## src/rtl/lieat_exu_com_trap.sv

```systemverilog
// Commit-stage trap sequencer. On a committing ECALL/EBREAK it writes mepc and
// mcause, reads mtvec, and redirects fetch there. On a committing MRET it reads
// mepc and redirects fetch there. While a sequence runs it holds a pipeline
// flush and blocks new commits.
module lieat_exu_com_trap #(
    parameter int unsigned XLEN          = 32,
    parameter int unsigned CSR_IDX       = 12,
    parameter int unsigned MCAUSE_ECALL  = 11,
    parameter int unsigned MCAUSE_EBREAK = 3
) (
    input  logic               clock,
    input  logic               reset,
    input  logic               com_valid,
    output logic               com_ready,
    input  logic               com_ecall,
    input  logic               com_ebreak,
    input  logic               com_mret,
    input  logic [XLEN-1:0]    com_pc,
    output logic               trap_csr_ena,
    output logic               trap_csr_write,
    output logic [CSR_IDX-1:0] trap_csr_idx,
    output logic [XLEN-1:0]    trap_csr_wdata,
    output logic [CSR_IDX-1:0] trap_csr_idx2,
    output logic [XLEN-1:0]    trap_csr_wdata2,
    output logic               ifu_csr_ren,
    output logic [CSR_IDX-1:0] ifu_csr_idx,
    input  logic [XLEN-1:0]    ifu_csr_rdata,
    output logic               flush,
    output logic               redirect_valid,
    output logic [XLEN-1:0]    redirect_pc,
    input  logic               redirect_ready
);

    localparam logic [CSR_IDX-1:0] IdxMtvec   = CSR_IDX'(12'h305);
    localparam logic [CSR_IDX-1:0] IdxMepc    = CSR_IDX'(12'h341);
    localparam logic [CSR_IDX-1:0] IdxMcause  = CSR_IDX'(12'h342);
    localparam logic [XLEN-1:0]    CauseEcall  = XLEN'(MCAUSE_ECALL);
    localparam logic [XLEN-1:0]    CauseEbreak = XLEN'(MCAUSE_EBREAK);
    localparam logic [XLEN-1:0]    AlignMask   = ~XLEN'(3);

    typedef enum logic [1:0] {StIdle, StTrapWr, StRdVec, StRedir} state_e;

    state_e            state_q;
    logic [XLEN-1:0]   pc_q;
    logic [XLEN-1:0]   cause_q;
    logic [XLEN-1:0]   target_q;
    logic              mret_q;
    logic              flush_q;

    logic              is_trap;
    logic              accept;
    logic              handshake;
    logic [XLEN-1:0]   rdata_aligned;

    assign is_trap       = com_ecall | com_ebreak;
    assign accept        = com_valid & com_ready & (is_trap | com_mret);
    assign handshake     = redirect_valid & redirect_ready;
    // Vector targets are word aligned; low mode bits of mtvec are dropped.
    assign rdata_aligned = ifu_csr_rdata & AlignMask;

    // Sequencer state, latched commit info and the registered flush.
    always_ff @(posedge clock) begin
        if (!reset) begin
            state_q  <= StIdle;
            pc_q     <= '0;
            cause_q  <= '0;
            target_q <= '0;
            mret_q   <= 1'b0;
            flush_q  <= 1'b0;
        end else begin
            unique case (state_q)
                StIdle: begin
                    if (accept) begin
                        pc_q    <= com_pc;
                        // ECALL wins over EBREAK, and either trap wins over MRET.
                        mret_q  <= ~is_trap;
                        cause_q <= com_ecall  ? CauseEcall  :
                                   com_ebreak ? CauseEbreak : '0;
                        flush_q <= 1'b1;
                        state_q <= is_trap ? StTrapWr : StRdVec;
                    end
                end
                StTrapWr: begin
                    state_q <= StRdVec;
                end
                StRdVec: begin
                    target_q <= rdata_aligned;
                    state_q  <= StRedir;
                end
                StRedir: begin
                    if (handshake) begin
                        flush_q <= 1'b0;
                        state_q <= StIdle;
                    end
                end
                default: state_q <= StIdle;
            endcase
        end
    end

    // Output decode from the current state; everything idles at zero.
    always_comb begin
        com_ready       = 1'b0;
        trap_csr_ena    = 1'b0;
        trap_csr_write  = 1'b0;
        trap_csr_idx    = '0;
        trap_csr_wdata  = '0;
        trap_csr_idx2   = '0;
        trap_csr_wdata2 = '0;
        ifu_csr_ren     = 1'b0;
        ifu_csr_idx     = '0;
        redirect_valid  = 1'b0;
        redirect_pc     = '0;
        flush           = flush_q;
        unique case (state_q)
            StIdle: begin
                com_ready = 1'b1;
            end
            StTrapWr: begin
                trap_csr_ena    = 1'b1;
                trap_csr_write  = 1'b1;
                trap_csr_idx    = IdxMepc;
                trap_csr_wdata  = pc_q;
                trap_csr_idx2   = IdxMcause;
                trap_csr_wdata2 = cause_q;
            end
            StRdVec: begin
                ifu_csr_ren = 1'b1;
                ifu_csr_idx = mret_q ? IdxMepc : IdxMtvec;
            end
            StRedir: begin
                redirect_valid = 1'b1;
                redirect_pc    = target_q;
            end
            default: ;
        endcase
    end

endmodule

```

## config.mk

```make
export PLATFORM = ihp-sg13g2
export DESIGN_NAME = lieat_exu_com_trap
export DESIGN_NICKNAME = d
export VERILOG_FILES = /design/src/rtl/lieat_exu_com_trap.sv
export SDC_FILE = /design/constraint.sdc
export NUM_CORES = 1
export LEC_CHECK = 0
export BUFFER_PORTS_ARGS = -buffer_cell sg13g2_buf_2
export CAP_MARGIN = 25
export CORE_MARGIN = 20
export CORE_UTILIZATION = 45
export CTS_CLUSTER_SIZE = 8
export DETAILED_ROUTE_END_ITERATION = 10
export PLACE_DENSITY = 0.77
export SYNTH_ARGS = -nofsm -noshare
export SYNTH_HDL_FRONTEND = slang
export SYNTH_SLANG_ARGS = --single-unit
```

## constraint.sdc

```tcl
create_clock -name clock -period 2.63 [get_ports clock]
set_input_delay 0.263 -clock clock [delete_from_list [all_inputs] [get_ports clock]]
set_output_delay 0.263 -clock clock [all_outputs]
set_load 0.05 [all_outputs]
```

* Yosys cells after proc, flatten, opt, wreduce, memory -nomap -nowiden
Cells that the tools add are included. Widths: inputs -> output; s select.
Storage, ports and cells: bits in registers 98, logic and storage cells 42
Cells by class: mux-type cells 20, bitwise operators 6, reductions and logical operators 5, equality and inequality tests 5
Operators by type and width (count):
- $mux 32 | 3
- $mux 10 | 3
- $mux 2 | 4
- $pmux 2 s4 | 1
- $mux 7 | 1
- $mux 1 | 6
- $eq 2x2->1 const B | 2
- $mux 4 | 1
- $ne 2x2->1 const B | 2
- $reduce_and 2->1 | 2
- $and 1x1->1 | 3
- $reduce_and 3->1 | 1
- $eq 2x1->1 const B | 1
- $logic_not 2->1 | 1
- $or 1x1->1 | 2
- $pmux 1 s2 | 1
- $reduce_bool 2->1 | 1
- $not 1->1 | 1

* Logic depth before layout (Yosys ltp)
Gate-level depths: netlist of run 1.
word-level depth 6, gate-level depth with buffers 6, gate-level depth less buffers 4

* Least setup slack after synthesis of run 1
OpenSTA, ideal clock, no wires.
kind register to output, from register state_q[1], to output port ifu_csr_idx[2], data arrival time 1204 ps, setup slack 1163 ps, required time 2367 ps, stages on the path, launching flop included 5, buffers on the path 2, cells stage by stage dfrbpq_1 -> nor2b_1 -> buf_1 -> buf_1 -> nor2b_1
Between the ends: word-level cells in the longest chain between the ends 2
Ends and longest elaborated chain:
- from (decl) | RTL line 43 | state_e state_q;
- from (signal assigned) | RTL line 64 | state_q <= StIdle;
- from (signal assigned) | RTL line 80 | state_q <= is_trap ? StTrapWr : StRdVec;
- from (signal assigned) | RTL line 84 | state_q <= StRdVec;
- $eq 2x2->1 | RTL line 115 | unique case (state_q)
- $mux 10 | RTL line 115
- to (decl) | RTL line 26 | output logic [CSR_IDX-1:0] ifu_csr_idx,
No other way between the ends.

* Final worst setup path of run 1
from register state_q[1], to output port redirect_pc[11]
Between the ends: word-level cells in the longest chain between the ends 2
Ends and longest elaborated chain:
- $eq 2x2->1 | RTL line 115
- $mux 32 | RTL line 115
- to (decl) | RTL line 30 | output logic [XLEN-1:0] redirect_pc,
No other way between the ends.

==> impl_metrics.yaml, run 1 <==
run_status:
  failed_checks: "max-fanout violations"
  status: "finished with violations"
floorplan:
  dieArea_mm2: 0.02556
  rows: 31
  tapcell.inserted: 0
  die_h_um: 159.9
  initial_core_util_pct: 46.17
  core_mm2: 0.01401
  die_x_um: 159.9
  io_pins: 209
final_layout:
  postLayoutCoreUtil_pct: 62.64
  nets: 753
  drive_above_1_share_pct: 24.57
  antenna_cells: 0
  fin_cells: 692
  area_delta_synth_final_pct: 35.66
synthesis:
  synth_commonest_cells: "buf_1, dfrbpq_1, a21oi_1, and2_1"
  syn_avg_cell_area_um2: 14.53
  yosysMostFrequentCell: "buf_1"
  synth-seq-cells: 68
  seq_area_frac_synth_pct: 51.52
  synth_ff_type: "dfrbpq_1"
  synth_cell_types: 19
  synthTopCellsByArea: "dfrbpq_1, buf_1, a21oi_1"
  synth_top_area_cell: "dfrbpq_1"
  synth_warnings: 1
  syn_area_mm2: 0.006467
  synth_top_area_share_pct: 51.52
  synthCells: 445
route:
  vias: 3168
  vias_per_cell: 4.578
  wl_per_cell_um: 21.84
  drt-metal2-wl_um: 8440
  metal4_length_um: 123
  drc_errors: 0
  detail-route-antenna-nets: 0
  wirelength_um: 15110
  metal3_length_um: 6549
  drt_iter0_drc: 151
  drtPass1Iterations: 4
  highest_layer: "Metal4"
sta:
  drv_fanout: 1
  tns_ps: 0
  fin_crit_ps: 1777
  grt_setup_unrepaired: "false"
  setup_viol: 0
  fin_worst_skew_ps: 3.642
  max_slew_margin_pct: 87.84
  worstMarginPinSlew_ps: 304.8
  timing.fmax_mhz: 562.8
  hold_violations: 0
  period_share_pct: 67.56
  report.final.slew_viol_count: 0
cts:
  cts_resized: 0
  clk_latency_ps: 330
  cts_root_buffer: "buf_4"
  cts_sinks: 68
  tritoncts: "built"
  htree_levels: 4
  clkTransAtPathRegs_ps: 30
  hold_buffers: 0
  numCtsBuffers: 17
  cts_setup_buffers: 0
  clock_path_buffers: 2
critical_path:
  crit_fanout: 8
  crit_arrival_ps: 1510
  ff2ff_setup_slack_ps: 1250
  required_ps: 2370
  rr_worst_depth: 7
  path_class: "flop to output pin"
  worstReg2RegEnd: "pc_q[17]"
  timing.rr.start: "state_q[0]"
  crit_path_start_kind: "flop"
  crit_path_end_kind: "output pin"
global_route:
  antenna_found_initial: 0
  overflow: 0
  track_usage_pct: 7.909
  grt_pass1_vias: 3307
  grt_max_degree: 17
  grt_pass1_wl_um: 22590
power:
  p_leak_nw: 363.8
  total_power_mw: 2.664
  pwr_density_cell_mw_per_mm2: 303.7
  peakVddDrop_v: 0.007309
placed_design:
  dp_cells: 663
  dpl.hpwl_um: 12560
  gp_congestion: 0.6038
  io_buffers: 152
worst_hold_path:
  hold_depth: 3
  whs_endpoint: "pc_q[9]"
  hp-class: "input port to flop"
  min_from: "com_pc[9]"
flow_run:
  cap_violations: 0
-- per-stage QoR --
step | instance area, µm² | hold slack (ps) | setup slack [ps]
3_3_place_gp | 8315 | 291.1 | 1190
2_1_floorplan | 7337 | 281.7 | 1163
6_report | 8773 | 105.3 | 853.1
3_5_place_dp | 8315 | 295.5 | 1167
5_1_grt | 8773 | 81.67 | 684.6
4_1_cts | 8773 | 91.81 | 800.6
-- where the power goes --
group	internal, mW	total (mW)	switching [mW]
clock network	0.471	0.769	0.298
logic	0.126	0.387	0.261
registers	1.49	1.51	0.0219
-- kinds of logic (layout without fill, tap and decap cells) --
family | Yosys count | count (layout) | synth area share [%]
compound gates | 67 | 67 | 9.484
buf+inv | 97 | 224 | 11.00
flops | 68 | 68 | 51.52
other cells | 2 | 122 | 0.2245
simple gates | 211 | 211 | 27.78
-- layout make-up --
type	instances	area [µm²]
Fill cell	797	5233
Clock buffer	17	391.9
Clock inverter	12	65.32
Tie cell	122	885.4
Multi-Input combinational cell	278	2410
Sequential cell	68	3331
Inverter	1	5.443
Timing Repair Buffer	194	1684
-- layer usage --
| layer | vias to the layer above | global-route usage [%] |
|---|---|---|
| Metal5 | - | 0 |
| Metal4 | 0 | 0.05313 |
| Metal3 | 33 | 12.24 |
| Metal2 | 1386 | 20.32 |
| Metal1 | 1749 | - |
-- registers in the layout, summed over array words and instances (netlist names) --
register	count
pc_q	32
target_q	30
cause_q	2
state_q	2
flush	1
mret_q	1
-- worst max-delay path by stage --
stage | from | to | slack, ps | depth (start not counted)
after floorplan | state_q[1] | ifu_csr_idx[2] | 1160 | 4
after global placement | state_q[1] | redirect_pc[5] | 1190 | 6
after detailed placement | state_q[1] | redirect_pc[4] | 1170 | 6
after CTS | state_q[1] | redirect_pc[4] | 800 | 6
after global routing | state_q[1] | redirect_pc[4] | 680 | 6
final | state_q[1] | redirect_pc[11] | 850 | 6
-- cell usage in the layout (no fill, tap or decap), drive strengths merged --
| master | instances |
|---|---|
| nor2 | 6 |
| and2 | 66 |
| and3 | 1 |
| dfrbpq | 68 |
| buf | 211 |
| inv | 13 |
| or2 | 1 |
| tielo | 54 |
| nand2 | 65 |
| tiehi | 68 |
| nand2b | 65 |
| nor2b | 3 |
| nor3 | 2 |
| a21oi | 66 |
| nand3 | 2 |
| a221oi | 1 |
-- worst max-delay path, stage by stage (launching register included) --
cell and delay [ps]:
dfrbpq_1 250, and2_1 180, buf_1 150, buf_1 150
buf_1 180, and2_1 130, buf_2 150
Power figures use the tool's default switching activity.
==> run 2, diff against run 1 <==
--- a/config.mk
+++ b/config.mk
@@ -5,13 +5,14 @@
 export SDC_FILE = /design/constraint.sdc
 export NUM_CORES = 1
 export LEC_CHECK = 0
+export ABC_AREA = 1
 export BUFFER_PORTS_ARGS = -buffer_cell sg13g2_buf_2
 export CAP_MARGIN = 25
 export CORE_MARGIN = 20
 export CORE_UTILIZATION = 45
 export CTS_CLUSTER_SIZE = 8
 export DETAILED_ROUTE_END_ITERATION = 10
-export PLACE_DENSITY = 0.77
+export PLACE_DENSITY = 0.75
 export SYNTH_ARGS = -nofsm -noshare
 export SYNTH_HDL_FRONTEND = slang
 export SYNTH_SLANG_ARGS = --single-unit
==> constraint.sdc (replaced) <==
create_clock -name clock -period 1.7 [get_ports clock]
set_input_delay 0.17 -clock clock [delete_from_list [all_inputs] [get_ports clock]]
set_output_delay 0.17 -clock clock [all_outputs]
set_load 0.05 [all_outputs]
==> impl_metrics.yaml, run 2 <==
run_status:
  status: "finished with violations"
  failed_checks: "max-fanout violations"
critical_path:
  endpoint: "trap_csr_wdata[21]"
  crit_path_end_kind: "output pin"
  worstReg2RegEnd: "target_q[10]"
  crit_arrival_ps: 1380
  crit_slowest_cell: "dfrbpq_1"
  rr_worst_depth: 6
  required_ps: 1530
  crit_path_start: "state_q[0]"
  path_class: "flop to output pin"
  crit_fanout: 8
  timing.rr.start: "state_q[1]"
  crit_path_start_kind: "flop"
  ff2ff_setup_slack_ps: 420
  path_cells: "nor2b_2 -> inv_2 -> buf_4 -> buf_1 -> nor2b_1 -> buf_2"
  cp_slowest_stage_delay_ps: 230
sta:
  tns_ps: 0
  fin_crit_ps: 1550
  drv_fanout: 1
  period_share_pct: 91.19
  whs_ps: 11.18
  worstMarginPinSlew_ps: 300.5
  setup_viol: 0
  timing.fmax_mhz: 645.1
  grt_setup_unrepaired: "false"
  fin_worst_skew_ps: 4.656
  report.final.slew_viol_count: 0
  max_slew_margin_pct: 88.01
  hold_violations: 0
cts:
  clock_path_buffers: 2
  htree_levels: 4
  cts_sinks: 68
  cts_root_buffer: "buf_4"
  cts_setup_buffers: 0
  clk_latency_ps: 330
  clkTransAtPathRegs_ps: 30
  tritoncts: "built"
  numCtsBuffers: 17
route:
  detail-route-antenna-nets: 0
  vias_per_cell: 4.585
  drtPass1Iterations: 5
  vias: 3686
  drc_errors: 0
  wirelength_um: 17050
  drt_iter0_drc: 132
  wl_per_cell_um: 21.21
synthesis:
  seq_area_frac_synth_pct: 47.76
  synth_top_area_share_pct: 47.76
  synth_top_area_cell: "dfrbpq_1"
  synth_compound_area_share_pct: 8.715
  syn_area_mm2: 0.006975
  synth_cell_types: 17
  synthTopCellsByArea: "dfrbpq_1, buf_1, nor2b_1"
  synth-simple-area-share_pct: 26.12
  synth_commonest_cells: "buf_1, inv_1, nor2_1"
  synthCells: 526
  syn_avg_cell_area_um2: 13.26
  synth-seq-cells: 68
  synth_warnings: 1
  synth_xor_area_share_pct: 0
  synth_ff_type: "dfrbpq_1"
  yosys-mux-area-fraction_pct: 0
  yosysMostFrequentCell: "buf_1"
  synth_comb_area_leader: "simple AND/OR/NAND/NOR gates"
power:
  p_leak_nw: 381.9
  pwr_density_cell_mw_per_mm2: 465.4
  peakVddDrop_v: 0.008743
global_route:
  antenna_found_initial: 0
  track_usage_pct: 8.398
  grt_max_degree: 17
  grt_pass1_vias: 3859
  overflow: 0
  grt_pass1_wl_um: 25250
placed_design:
  dpl.hpwl_um: 13660
  gp_congestion: 0.6144
  io_buffers: 152
floorplan:
  io_pins: 209
  die_h_um: 164.5
  core_mm2: 0.01504
  dieArea_mm2: 0.02706
  rows: 32
  die_x_um: 164.5
  tapcell.inserted: 0
  initial_core_util_pct: 46.38
final_layout:
  nets: 865
  most-common-layout-cells: "buf_2, inv_1, nor2_1, dfrbpq_1, tiehi"
  reg.largest.list: "pc_q: 32 flops, target_q: 30 flops"
  area_delta_synth_final_pct: 39.15
  drive_above_1_share_pct: 22.01
  antenna_cells: 0
  largest_reg_flops: 32
  top_register: "pc_q"
  final_common_cell: "buf_2"
flow_run:
  cap_violations: 0
worst_hold_path:
  hp-class: "input port to flop"
-- run 2: cell types whose count changed in the layout (fill, tap and decap cells not counted), sizes merged, moves of 34 or more --
cell,previous run,this run
nand4,0,34
nor2b,3,65
nor2,6,72
nand2b,65,0
and2,66,0
inv,13,84
-- run 2: worst min-delay path by stage --
stage	startpoint	end	slack, ps	depth (start not counted)
floorplan	cause_q[1]	cause_q[1]	270	2
global placement	cause_q[1]	cause_q[1]	280	2
detailed placement	pc_q[26]	pc_q[26]	300	2
CTS	ifu_csr_rdata[31]	target_q[31]	0.7	3
global route	ifu_csr_rdata[10]	target_q[10]	10	3
finish	ifu_csr_rdata[22]	target_q[22]	10	3
-- run 2: layout make-up --
cell class / instances / area (µm²)
inverters: 72 / 399.2
flip-flops and latches: 68 / 3331
tie cells: 122 / 885.4
clock inverters: 12 / 65.32
clock buffers: 17 / 391.9
multi-input cells: 283 / 2433
repair buffers: 230 / 2199
fillers: 831 / 5333
-- run 2: repair_timing --
action,4_1_cts,5_1_grt
hold buffers,26,1
endpoints found under the hold margin,26,1
setup endpoints to repair,0,5
gates resized for setup,0,1
-- run 2: report_power, final --
part | internal, mW | switching [mW] | total (mW)
clock | 0.729 | 0.460 | 1.19
combinational | 0.308 | 0.571 | 0.878
sequential | 2.39 | 0.0580 | 2.45
-- run 2: through the flow --
stage / cell area [µm²] / util [%] / setup WS, ps / cells / power, mW
2_1_floorplan: 7849 / - / 11.88 / 646 / 3.126
3_3_place_gp: 8805 / 58.55 / 481.8 / 748 / 3.274
3_5_place_dp: 8805 / 58.55 / 429.6 / 748 / 3.294
4_1_cts: 9687 / 64.42 / 72.41 / 803 / 4.531
5_1_grt: 9705 / 64.54 / 22.72 / 804 / 4.702
6_report: 9705 / 64.54 / 149.8 / 804 / 4.517
-- run 2: critical path: cells and delay by family, from the launching register on --
kind | cells | cell delay [ps]
buf+inv | 4 | 530
flops | 1 | 230
simple gates | 2 | 290
-- run 2: cell families after synthesis --
family | Yosys count
compound gates | 67
buf+inv | 173
flops | 68
other cells | 2
simple gates | 216
-- run 2: per-layer routing --
metal / global-route usage, % / wire [µm]
Metal3: 13.29 / 7535
Metal5: 0 / 0
Metal2: 21.19 / 9331
Metal4: 0 / 187
==> run 3, diff against run 2 <==
--- a/config.mk
+++ b/config.mk
@@ -9,10 +9,10 @@
 export BUFFER_PORTS_ARGS = -buffer_cell sg13g2_buf_2
 export CAP_MARGIN = 25
 export CORE_MARGIN = 20
-export CORE_UTILIZATION = 45
+export CORE_UTILIZATION = 52
 export CTS_CLUSTER_SIZE = 8
 export DETAILED_ROUTE_END_ITERATION = 10
-export PLACE_DENSITY = 0.75
+export PLACE_DENSITY = 0.86
 export SYNTH_ARGS = -nofsm -noshare
 export SYNTH_HDL_FRONTEND = slang
 export SYNTH_SLANG_ARGS = --single-unit
==> constraint.sdc (replaced) <==
create_clock -name clock -period 1.8 [get_ports clock]
set_input_delay 0.18 -clock clock [delete_from_list [all_inputs] [get_ports clock]]
set_output_delay 0.18 -clock clock [all_outputs]
set_load 0.05 [all_outputs]
==> impl_metrics.yaml, run 3 (synthesis results as in run 2) <==
final_layout:
  filler_cell_count: 590
  area_delta_synth_final_pct: 34.91
  final_common_cell: "buf_2"
  nets: 845
  top_register: "pc_q"
  reg.largest.list: "pc_q: 32 flops, target_q: 30 flops"
  antenna_cells: 0
  postLayoutCoreUtil_pct: 74.51
  largest_reg_flops: 32
  fin_cells: 784
  finalInstanceArea_mm2: 0.009409
  drive_above_1_share_pct: 22.83
  most-common-layout-cells: "buf_2, inv_1, nor2_1, dfrbpq_1, tiehi"
critical_path:
  rr_worst_depth: 7
  crit_path_start_kind: "flop"
  ff2ff_setup_slack_ps: 580
  timing.rr.start: "state_q[1]"
  crit_arrival_ps: 1420
  path_class: "flop to output pin"
  required_ps: 1620
  crit_path_end_kind: "output pin"
  crit_fanout: 8
  worstReg2RegEnd: "pc_q[20]"
sta:
  max_slew_margin_pct: 90.46
  worstMarginPinSlew_ps: 239.3
  tns_ps: 0
  drv_fanout: 1
  period_share_pct: 88.77
  hold_violations: 0
  fin_worst_skew_ps: 4.704
  grt_setup_unrepaired: "false"
  report.final.slew_viol_count: 0
  layout_setup_ws_ps: 202.2
  timing.fmax_mhz: 625.9
  whs_ps: 10.67
  setup_viol: 0
  fin_crit_ps: 1598
placed_design:
  io_buffers: 152
  placed_cell_area_mm2: 0.008787
  dp_cells: 745
  gp_congestion: 0.5933
  dpl.hpwl_um: 14130
  place_ws_ps: 483.7
route:
  wl_per_cell_um: 21.85
  drt-metal2-wl_um: 9114
  vias_per_cell: 4.700
  detail-route-antenna-nets: 0
  vias: 3685
  drtPass1Iterations: 4
  drt_iter0_drc: 171
  wirelength_um: 17130
  metal4_length_um: 404
  metal3_length_um: 7609
  drc_errors: 0
worst_hold_path:
  hp-class: "input port to flop"
  min_from: "ifu_csr_rdata[16]"
  hold_depth: 3
  whs_endpoint: "target_q[16]"
global_route:
  grt_pass1_vias: 3721
  grt_pass1_wl_um: 24810
  grt_max_degree: 17
  overflow: 0
  antenna_found_initial: 0
  track_usage_pct: 9.309
power:
  pwr_density_cell_mw_per_mm2: 450.9
  p_leak_nw: 255.9
  total_power_mw: 4.243
  peakVddDrop_v: 0.008866
run_status:
  status: "finished with violations"
  failed_checks: "max-fanout violations"
cts:
  numCtsBuffers: 17
  htree_levels: 4
  cts_sinks: 68
  clock_path_buffers: 2
  clkTransAtPathRegs_ps: 30
  clk_latency_ps: 330
  cts_root_buffer: "buf_4"
  tritoncts: "built"
floorplan:
  core_mm2: 0.01263
  die_x_um: 155.8
  die_h_um: 155.8
  tapcell.inserted: 0
  dieArea_mm2: 0.02428
  io_pins: 209
  initial_core_util_pct: 55.23
  rows: 29
flow_run:
  cap_violations: 0
-- run 3: changes by cell type in the layout (fill, tap and decap cells not counted) --
cell / delta
buf_1: -5
buf_2: +2
dlygate4sd3_1: -17
-- run 3: how the worst max path moves through the flow --
stage	start	to	slack, ps
4_1_cts	state_q[0]	trap_csr_wdata[25]	120
2_1_floorplan	state_q[0]	trap_csr_wdata2[1]	100
3_5_place_dp	state_q[0]	trap_csr_wdata[25]	480
3_3_place_gp	com_ecall	pc_q[15]	540
6_report	state_q[0]	trap_csr_wdata[24]	200
5_1_grt	state_q[0]	trap_csr_wdata[25]	60
-- run 3: metal layers --
metal / GRT usage (%) / part of all wire [%] / vias up
Metal5: 0 / 0 / -
Metal2: 23.83 / 53 / 1596
Metal3: 14.51 / 44 / 90
Metal1: - / - / 1999
Metal4: 0 / 2.4 / 0
-- run 3: cell type report --
type | instances | area, µm² | share of cell area, %
flip-flops and latches | 68 | 3331 | 35.40
multi-input cells | 283 | 2433 | 25.86
repair buffers | 210 | 1903 | 20.23
tie cells | 122 | 885.4 | 9.410
inverters | 72 | 399.2 | 4.242
clock buffers | 17 | 391.9 | 4.165
clock inverters | 12 | 65.32 | 0.6942
-- run 3: what timing repair did --
item,4_1_cts,5_1_grt
hold buffers,2,8
gates resized for setup,0,1
endpoints found under the setup margin,0,1
hold endpoints to repair,2,8
setup buffers,0,0
-- run 3: critical path, stage by stage (launching register included) --
cell	delay, ps
dfrbpq_1	230
nor2b_2	200
inv_2	130
buf_2	130
buf_1	140
nor2b_1	90
buf_2	170
-- run 3: report_power, final --
part / switching (mW) / internal [mW] / total, mW
Clock: 0.431 / 0.689 / 1.12
Combinational: 0.540 / 0.269 / 0.809
Sequential: 0.0552 / 2.26 / 2.31
